### src/rtl/stage_mem1_pkg.sv
// stage_mem1_pkg: shared types and helpers for the MEM1 pipeline stage
//   memsize_t    : access width (BYTE/HALF/WORD)
//   ecause_t     : exception cause codes raised by the stage
//   mem1_state_t : bus sequencing states
//   misaligned() : alignment rule shared by the stage and its lane aligner
package stage_mem1_pkg;
    typedef enum logic [1:0] {BYTE = 2'd0, HALF = 2'd1, WORD = 2'd2} memsize_t;
    typedef enum logic [3:0] {EC_NONE = 4'd0, LMISALIGNED = 4'd4, SMISALIGNED = 4'd6} ecause_t;
    typedef enum logic [1:0] {IDLE, REQ, DONE} mem1_state_t;
    function automatic logic misaligned(memsize_t size, logic [1:0] a);
        return (size == HALF && a[0]) || (size == WORD && a != 2'd0);
    endfunction
endpackage

### src/rtl/mem1_align.sv
// mem1_align: combinational byte-lane alignment for loads and stores
//   size/uns/a : access width, zero-extend flag, address low bits
//   rdata      : raw bus read word -> ld_data (extracted, extended)
//   wdata      : store data        -> st_data (replicated across lanes), be
//   misal      : access is misaligned for its width
module mem1_align
    import stage_mem1_pkg::*;
(
    input  memsize_t    size,
    input  logic        uns,
    input  logic [1:0]  a,
    input  logic [31:0] rdata,
    input  logic [31:0] wdata,
    output logic [31:0] ld_data,
    output logic [31:0] st_data,
    output logic [3:0]  be,
    output logic        misal
);
    logic [7:0]  b;
    logic [15:0] h;
    assign b       = rdata[{a, 3'b000} +: 8];
    assign h       = rdata[{a[1], 4'b0000} +: 16];
    assign ld_data = (size == BYTE) ? {{24{~uns & b[7]}}, b} :
                     (size == HALF) ? {{16{~uns & h[15]}}, h} : rdata;
    assign st_data = (size == BYTE) ? {4{wdata[7:0]}} :
                     (size == HALF) ? {2{wdata[15:0]}} : wdata;
    assign be      = (size == BYTE) ? 4'b0001 << a :
                     (size == HALF) ? (a[1] ? 4'b1100 : 4'b0011) : 4'b1111;
    assign misal   = misaligned(size, a);
endmodule

### src/rtl/stage_mem1.sv
// stage_mem1: MEM1 pipeline stage, issues data-bus accesses and forwards results to writeback
//   clk_core, reset (sync, active-high)
//   ex_*    : execute-stage entry, captured when neither this stage nor writeback stalls
//   dbus_*  : single-outstanding request/ack data bus
//   mem1_*  : writeback result, stall/busy, misalignment exception and pass-through fields
//   wb_stall: freezes the stage register; csr_kill: drops the held entry
module stage_mem1
    import stage_mem1_pkg::*;
(
    input  logic        clk_core,
    input  logic        reset,
    input  logic        ex_valid,
    input  logic        ex_mem_en,
    input  logic        ex_mem_we,
    input  memsize_t    ex_mem_size,
    input  logic        ex_mem_unsigned,
    input  logic [31:0] ex_addr,
    input  logic [31:0] ex_data,
    input  logic [4:0]  ex_wb_reg,
    input  logic [31:2] ex_pc,
    input  logic        ex_flush,
    output logic        dbus_req,
    output logic        dbus_we,
    output logic [31:2] dbus_addr,
    output logic [3:0]  dbus_be,
    output logic [31:0] dbus_wdata,
    input  logic        dbus_ack,
    input  logic [31:0] dbus_rdata,
    output logic        mem1_valid_wb,
    output logic        mem1_stall,
    output logic        mem1_busy,
    output logic        mem1_exc,
    output ecause_t     mem1_exc_cause,
    output logic        mem1_flush,
    output logic [31:2] mem1_pc,
    output logic [4:0]  mem1_wb_reg,
    output logic [31:0] mem1_dout,
    input  logic        wb_stall,
    input  logic        csr_kill
);
    mem1_state_t state, state_nx;
    logic        v, kil, e_mem, e_we, e_uns, e_flush, misal, exc, cap, ack;
    memsize_t    e_size;
    logic [31:0] e_addr, e_data, ld_q, ld_data, st_data;
    logic [4:0]  e_wb;
    logic [31:2] e_pc;
    logic [3:0]  be;

    mem1_align u_align (
        .size    (e_size),
        .uns     (e_uns),
        .a       (e_addr[1:0]),
        .rdata   (dbus_rdata),
        .wdata   (e_data),
        .ld_data (ld_data),
        .st_data (st_data),
        .be      (be),
        .misal   (misal)
    );

    assign exc = v & e_mem & misal;
    assign mem1_stall = v & e_mem & ~exc & (state != DONE);
    assign cap = ~mem1_stall & ~wb_stall;
    assign ack = (state == REQ) & dbus_ack;

    // A kill outside REQ drops the entry at once; inside REQ the access must
    // still run to ack, so the kill is remembered and the data discarded then.
    always_comb begin
        state_nx = (csr_kill && state != REQ) ? IDLE :
                   ack ? ((kil || csr_kill) ? IDLE : DONE) :
                   cap ? ((ex_valid && ex_mem_en && !misaligned(ex_mem_size, ex_addr[1:0])) ? REQ : IDLE) :
                   state;
    end

    always_ff @(posedge clk_core) begin
        state <= reset ? IDLE : state_nx;
    end

    always_ff @(posedge clk_core) begin
        if (reset) begin
            v   <= 1'b0;
            kil <= 1'b0;
        end else begin
            v   <= ((csr_kill && state != REQ) || (ack && (kil || csr_kill))) ? 1'b0 : cap ? ex_valid : v;
            kil <= (state == REQ) && !dbus_ack && (kil || csr_kill);
        end
    end

    always_ff @(posedge clk_core) begin
        if (cap) begin
            e_mem   <= ex_mem_en;
            e_we    <= ex_mem_we;
            e_size  <= ex_mem_size;
            e_uns   <= ex_mem_unsigned;
            e_addr  <= ex_addr;
            e_data  <= ex_data;
            e_wb    <= ex_wb_reg;
            e_pc    <= ex_pc;
            e_flush <= ex_flush;
        end
        if (ack) ld_q <= ld_data;
    end

    assign dbus_req       = (state == REQ);
    assign dbus_we        = e_we;
    assign dbus_addr      = e_addr[31:2];
    assign dbus_be        = be;
    assign dbus_wdata     = st_data;
    assign mem1_busy      = (state == REQ);
    assign mem1_exc       = exc;
    assign mem1_exc_cause = exc ? (e_we ? SMISALIGNED : LMISALIGNED) : EC_NONE;
    assign mem1_valid_wb  = v & ~kil & (~e_mem | (~e_we & (state == DONE)));
    assign mem1_dout      = e_mem ? ld_q : e_data;
    assign mem1_flush     = e_flush;
    assign mem1_pc        = e_pc;
    assign mem1_wb_reg    = e_wb;
endmodule

### config.mk
export PLATFORM = ihp-sg13g2
export DESIGN_NAME = stage_mem1
export DESIGN_NICKNAME = d
export VERILOG_FILES = /design/src/rtl/stage_mem1_pkg.sv /design/src/rtl/mem1_align.sv /design/src/rtl/stage_mem1.sv
export SDC_FILE = /design/constraint.sdc
export NUM_CORES = 1
export LEC_CHECK = 0
export BUFFER_PORTS_ARGS = -buffer_cell sg13g2_buf_2
export CAP_MARGIN = 20
export CORE_MARGIN = 20
export CORE_UTILIZATION = 30
export CTS_CLUSTER_SIZE = 5
export DETAILED_ROUTE_END_ITERATION = 8
export GPL_TIMING_DRIVEN = 0
export PLACE_DENSITY = 0.52
export SLEW_MARGIN = 20
export SYNTH_ARGS = -nofsm -noshare
export SYNTH_HDL_FRONTEND = slang
export SYNTH_SLANG_ARGS = --single-unit
### constraint.sdc
create_clock -name clk_core -period 1.7 [get_ports clk_core]
set_input_delay 0.17 -clock clk_core [delete_from_list [all_inputs] [get_ports clk_core]]
set_output_delay 0.17 -clock clk_core [all_outputs]
set_load 0.005 [all_outputs]
==> impl_metrics.env, run 1 <==
export IMPL_grt_pass1_vias=6782
export IMPL_finalCritPeriodShare=0.9280
export IMPL_skew_ns=0.005117
export IMPL_seq_area_frac_synth=0.5444
export IMPL_layout_nets=1376
export IMPL_use_metal2=0.2027
export IMPL_vias_per_cell=5.043
export IMPL_rsz0062_at_grt="no"
export IMPL_dp_hpwl_mm=30.24
export IMPL_drive_gt1_frac=0.3055
export IMPL_busiest_layer="Metal2"
export IMPL_drv_fanout=1
export IMPL_grt_max_degree=17
export IMPL_synthCells=608
export IMPL_dr_pass1_iters=4
export IMPL_yosysUniqueCellTypes=31
export IMPL_power_internal_w=0.008829
export IMPL_synth_area_leader_cell="dfrbpq_1"
export IMPL_wire_per_inst_um=31.41
export IMPL_status="finished with violations"
export IMPL_wl_mm=39.07
export IMPL_cp_end_kind="output pin"
export IMPL_cellLeakagePower_nw=1482
export IMPL_clkSlewWorstSetupHoldPaths_ns=0.03
export IMPL_slowest_stage="dfrbpq_1"
export IMPL_vdd_ir_drop_max_v=0.006499
export IMPL_worstReg2RegEnd="mem1_pc[22]"
export IMPL_p_clk_frac=0.371
export IMPL_antenna_found_initial=0
export IMPL_wl_metal2_mm=19.85
export IMPL_arrival_ns=1.41
export IMPL_numPortBuffers=284
export IMPL_syn_avg_cell_area_um2=20.87
export IMPL_power_density_nw_per_um2=544.3
export IMPL_die_w_um=245.7
export IMPL_nWellTaps=0
export IMPL_io_pins=287
export IMPL_die_area_um2=60350
export IMPL_grtUsageTotal=0.08447
export IMPL_finish_instance_area_um2=20160
export IMPL_grt_pass1_wl_mm=55.18
export IMPL_violations="fanout limit"
export IMPL_final_max_slew_viol_count=0
export IMPL_num_antenna_cells=0
export IMPL_cts_made_buffers=49
export IMPL_drtIter0Drc=238
export IMPL_clockRootBuffer="buf_8"
export IMPL_detailedPlace_worstSlack_ns=-0.6020
export IMPL_wl_metal3_mm=18.17
export IMPL_combPwrFrac=0.157
export IMPL_core_um2=41160
export IMPL_seqPwrFrac=0.473
export IMPL_clock_latency_ns=0.37
export IMPL_synth_area_leaders="dfrbpq_1 54%, mux2_1 23%, buf_1 3.6%, nand3_1 2.6%, nand2_1 1.9%"
export IMPL_syn2layout_area_growth_pct=58.90
export IMPL_crit_type="reg2out"
export IMPL_hold_viol_final=0
export IMPL_crit_path_max_fanout=8
export IMPL_cp_required_ns=1.53
export IMPL_ys_ff_latch=141
export IMPL_total_power_w=0.01097
export IMPL_clock_sinks=141
export IMPL_crit_end="dbus_wdata[30]"
export IMPL_power_switching_w=0.002143
export IMPL_relSlewSlack=0.8811
export IMPL_ant_nets=0
export IMPL_start_util=0.3083
export IMPL_vias=6273
export IMPL_p_sw_frac=0.1953
export IMPL_setup_viol=0
export IMPL_cpMostUsedCell="buf_2"
export IMPL_synth_top_area_frac=0.5444
export IMPL_final_core_util=0.4899
export IMPL_rows=53
export IMPL_cts_buffer_depth=3
export IMPL_crit_chain="buf_2 -> buf_4 -> buf_2 -> buf_8 -> buf_4 -> buf_8 -> nand2_1 -> o21ai_1 -> buf_2"
export IMPL_postPlaceCellArea_um2=16550
export IMPL_yosys_warnings=1
export IMPL_tightest_slew_ns=0.2982
export IMPL_worst_r2r_setup_slack_ns=0.17
export IMPL_cap_violations=0
export IMPL_hold_class="in2reg"
export IMPL_drc_errors=0
export IMPL_synth_cell_area_um2=12690
export IMPL_worstSetupStartpoint="e_size[1]"
export IMPL_period_needed_ns=1.578
export IMPL_h_tree_depth=5
export IMPL_r2r_start="e_size[0]"
export IMPL_die_height_um=245.7
export IMPL_slowest_delay_ns=0.19
export IMPL_rr_worst_depth=11
export IMPL_grt_overflow=0
export IMPL_startpoint_type="flop"
export IMPL_worst_hold_slack_ns=0.03020
export IMPL_n_fill_cell=2375
export IMPL_fin_ws_ns=0.1224
export IMPL_largest_registers="e_addr x32, e_data x32, ld_q x32"
export IMPL_use_metal3=0.1412
export IMPL_grt_use_metal4=0
export IMPL_gp_congestion=0.5957
export IMPL_metal4_length_mm=1.053
export IMPL_cts_tree="built"
export IMPL_fmax_mhz=633.9
==> power by group through the flow <==
stage / Combinational (W) / Clock, W / Sequential [W]
after global routing: 0.00187 / 0.00431 / 0.00523
after CTS: 0.00170 / 0.00415 / 0.00519
after floorplan: 0.000805 / 0 / 0.00514
after global placement: 0.00146 / 0 / 0.00522
final: 0.00172 / 0.00407 / 0.00519
after detailed placement: 0.00151 / 0 / 0.00523
==> worst min path at each step <==
stage / startpoint / end / slack [ns] / cells after the start
final: dbus_rdata[22] / ld_q[22] / 0.03 / 3
after global routing: dbus_rdata[22] / ld_q[22] / 0.008 / 3
after CTS: dbus_rdata[22] / ld_q[22] / 0.008 / 3
after detailed placement: ld_q[2] / ld_q[2] / 0.28 / 2
after global placement: ld_q[2] / ld_q[2] / 0.28 / 2
after floorplan: dbus_ack / kil / 0.23 / 1
==> cell type report <==
type,count,area [um^2],area share
Sequential cell,141,6907,0.3426
Timing Repair Buffer,433,4844,0.2403
Multi-Input combinational cell,358,4808,0.2385
Clock buffer,49,1504,0.07460
Tie cell,143,1038,0.05148
Buffer,86,874.5,0.04338
Inverter,21,114.3,0.005670
Clock inverter,13,70.76,0.003510
==> synth_stat cells <==
cell type,n
buf_4,10
tiehi,1
and2_1,6
nand3b_1,4
nor3_1,10
a22oi_1,17
inv_1,21
or2_1,1
o21ai_1,23
buf_1,63
a21oi_2,1
nor2b_1,22
buf_8,1
and3_1,1
nand2_1,34
xor2_1,1
buf_16,3
nor4_1,1
tielo,1
mux2_1,159
nor2_1,6
a21o_1,14
nand2b_1,3
mux4_1,1
buf_2,9
a221oi_1,7
and4_1,1
dfrbpq_1,141
a21oi_1,9
or4_1,1
nand3_1,36
==> cell usage in the layout, fill, tap and decap left out, types with 4 or more instances in the layout <==
cell type and count:
buf_2 300, mux2_1 159, and2_1 6, nor3_1 10
buf_1 77, o21ai_1 23, a21oi_1 9, a22oi_1 17
inv_1 34, a21o_1 14, tiehi 141, nor2_1 6
nand3_1 36, buf_4 18, nand3b_1 4, nor2b_1 22
dlygate4sd3_1 112, dfrbpq_1 141, nand2_1 34, buf_8 42
a221oi_1 7, buf_16 19
==> metrics by stage <==
stage / cells / setup TNS [ns]
floorplan: 749 / 0
global placement: 1033 / 0
detailed placement: 1069 / -24.98
CTS: 1244 / 0
global route: 1244 / 0
finish: 1244 / 0
==> worst max-delay path, delay by kind of cell (launching register included) <==
| kind | cells | cell delay [ns] |
|---|---|---|
| simple gates | 1 | 0.07 |
| buf+inv | 7 | 0.73 |
| flops | 1 | 0.19 |
| compound gates | 1 | 0.06 |
==> logic make-up after synthesis <==
logic type,count (synthesis),synth area share
mux,160,0.2304
flops,141,0.5444
simple gates,126,0.08681
buf+inv,107,0.07551
compound gates,71,0.06058
other cells,2,0.001144
xor+xnor,1,0.001144
==> per-layer routing <==
metal,part of all wire,up-vias
Metal1,-,3328
Metal4,0.027,0
Metal3,0.47,95
Metal2,0.51,2850
Metal5,0,-
==> what timing repair did <==
| item | 4_1_cts | 5_1_grt |
|---|---|---|
| pin swaps | 2 | 2 |
| resized for setup | 30 | 17 |
| hold buffers | 112 | 0 |
| hold endpoints to repair | 111 | 0 |
| setup endpoints to repair | 108 | 64 |
| setup buffers | 1 | 0 |
(Power assumes the default switching activity.)
==> inputs of run 2 (changes only) <==
==> constraint.sdc (replaced) <==
create_clock -name clk_core -period 1.7 [get_ports clk_core]
set_input_delay 0.255 -clock clk_core [delete_from_list [all_inputs] [get_ports clk_core]]
set_output_delay 0.255 -clock clk_core [all_outputs]
set_load 0.005 [all_outputs]
==> run 2 against run 1 <==
Effect of this change:
- the run still ends with fanout limit unresolved
- setup slack worse by 0.0081 ns
- first-iteration DRC count is 0.84% lower
- clock skew hardly changed
- power is 1.3% lower
- wire length is 4.5% lower
- register-to-register slack better by 0.03 ns
- largest cell class unchanged
==> impl_metrics.env, run 2 (synthesis results as in run 1) <==
export IMPL_status="finished with violations"
export IMPL_violations="fanout limit"
export IMPL_relSlewSlack=0.8839
export IMPL_core_um2=41160
export IMPL_slowest_delay_ns=0.25
export IMPL_nWellTaps=0
export IMPL_vias=5756
export IMPL_die_height_um=245.7
export IMPL_setup_viol=0
export IMPL_skew_ns=0.004957
export IMPL_cellLeakagePower_nw=1547
export IMPL_drv_fanout=1
export IMPL_postPlaceCellArea_um2=16550
export IMPL_stdcell_count=1134
export IMPL_detailedPlace_worstSlack_ns=-0.6020
export IMPL_wl_mm=37.33
export IMPL_final_max_slew_viol_count=0
export IMPL_rsz0062_at_grt="no"
export IMPL_cpMostUsedCell="buf_2"
export IMPL_grt_pass1_wl_mm=52.14
export IMPL_period_needed_ns=1.586
export IMPL_grt_overflow=0
export IMPL_gp_congestion=0.5957
export IMPL_grt_pass1_vias=6256
export IMPL_cts_buffer_depth=3
export IMPL_die_area_um2=60350
export IMPL_die_w_um=245.7
export IMPL_clock_latency_ns=0.37
export IMPL_clockRootBuffer="buf_8"
export IMPL_cts_made_buffers=49
export IMPL_startpoint_type="flop"
export IMPL_wl_metal3_mm=17.95
export IMPL_cp_required_ns=1.44
export IMPL_ant_nets=0
export IMPL_drive_gt1_frac=0.3395
export IMPL_cts_tree="built"
export IMPL_cp_end_kind="output pin"
export IMPL_layout_commonest_cell="buf_2"
export IMPL_fmax_mhz=630.7
export IMPL_crit_type="reg2out"
export IMPL_hold_viol_final=0
export IMPL_crit_path_max_fanout=8
export IMPL_grt_max_degree=17
export IMPL_fin_ws_ns=0.1143
export IMPL_layout_common_cells="297 x buf_2, 159 x mux2_1, 141 x tiehi, 140 x dfrbpq_1, 76 x buf_1"
export IMPL_drc_errors=0
export IMPL_layout_nets=1266
export IMPL_tightest_slew_ns=0.2912
export IMPL_finalCritPeriodShare=0.9327
export IMPL_metal4_length_um=891
export IMPL_power_density_nw_per_um2=586.9
export IMPL_clock_sinks=141
export IMPL_wire_per_inst_um=32.92
export IMPL_vdd_ir_drop_max_v=0.005245
export IMPL_dp_hpwl_mm=30.24
export IMPL_io_pins=287
export IMPL_antenna_found_initial=0
export IMPL_arrival_ns=1.33
export IMPL_final_core_util=0.4484
export IMPL_numPortBuffers=284
export IMPL_h_tree_depth=5
export IMPL_cap_violations=0
export IMPL_hold_class="in2reg"
export IMPL_slowest_stage="dfrbpq_1"
export IMPL_start_util=0.3083
export IMPL_clkSlewWorstSetupHoldPaths_ns=0.03
export IMPL_crit_chain="nor2b_1 -> buf_2 -> buf_2 -> o21ai_1 -> buf_2 -> buf_2"
export IMPL_post_place_cells=1069
export IMPL_drtIter0Drc=236
export IMPL_num_antenna_cells=0
export IMPL_hold_buffers=0
export IMPL_finish_instance_area_um2=18460
export IMPL_syn2layout_area_growth_pct=45.46
export IMPL_grtUsageTotal=0.08074
export IMPL_largest_registers="e_addr x32, e_data x32, ld_q x32"
export IMPL_vias_per_cell=5.076
export IMPL_wl_metal2_mm=18.49
export IMPL_rows=53
export IMPL_dr_pass1_iters=4
==> run 2: worst paths after layout <==
check | from | cells after the start | endpoint | slack [ns]
setup / recovery | e_addr[0] | 6 | dbus_be[0] | 0.11
hold / removal | dbus_ack | 2 | kil | 0.03
setup reg to reg | e_size[0] | 11 | mem1_pc[25] | 0.20
hold reg to reg | ld_q[2] | 2 | ld_q[2] | 0.29
==> run 2: final cells by class <==
type | instances | area (um^2)
Timing Repair Buffer | 323 | 3066
Sequential cell | 141 | 6909
Clock buffer | 49 | 1504
Buffer | 86 | 939.9
Fill cell | 2509 | 22700
Multi-Input combinational cell | 358 | 4814
Inverter | 21 | 114.3
Clock inverter | 13 | 70.76
Tie cell | 143 | 1038
==> run 2: repair_timing <==
action / 4_1_cts / 5_1_grt
setup endpoints to repair: 116 / 81
resized for setup: 45 / 18
pin swaps: 2 / 3
setup buffers: 1 / 2
==> run 2: per-layer routing <==
metal / vias to the layer above / part of all wire / track usage
Metal1: 3106 / - / -
Metal2: 2578 / 0.50 / 0.1874
Metal3: 72 / 0.48 / 0.1399
Metal4: 0 / 0.024 / 0
Metal5: - / 0 / 0
==> run 2: power breakdown <==
part	switching (W)	internal, W
clock	0.00125	0.00281
sequential	0.000197	0.00499
combinational	0.000665	0.000915
total	0.00211	0.00872
==> run 2: worst max-delay path, delay by kind of cell, from the launching register on <==
| kind | cells | cell delay, ns |
|---|---|---|
| buf+inv | 4 | 0.49 |
| compound gates | 1 | 0.08 |
| flops | 1 | 0.25 |
| simple gates | 1 | 0.14 |
==> run 2: metrics by stage <==
stage | power [W] | setup TNS, ns | hold WS, ns
after floorplan | 0.005948 | 0 | 0.2626
after detailed placement | 0.006732 | -25.67 | 0.2801
after global placement | 0.006678 | 0 | 0.2785
final | 0.01083 | 0 | 0.03126
after global routing | 0.01127 | 0 | 0.01353
after CTS | 0.01091 | 0 | 0.007239
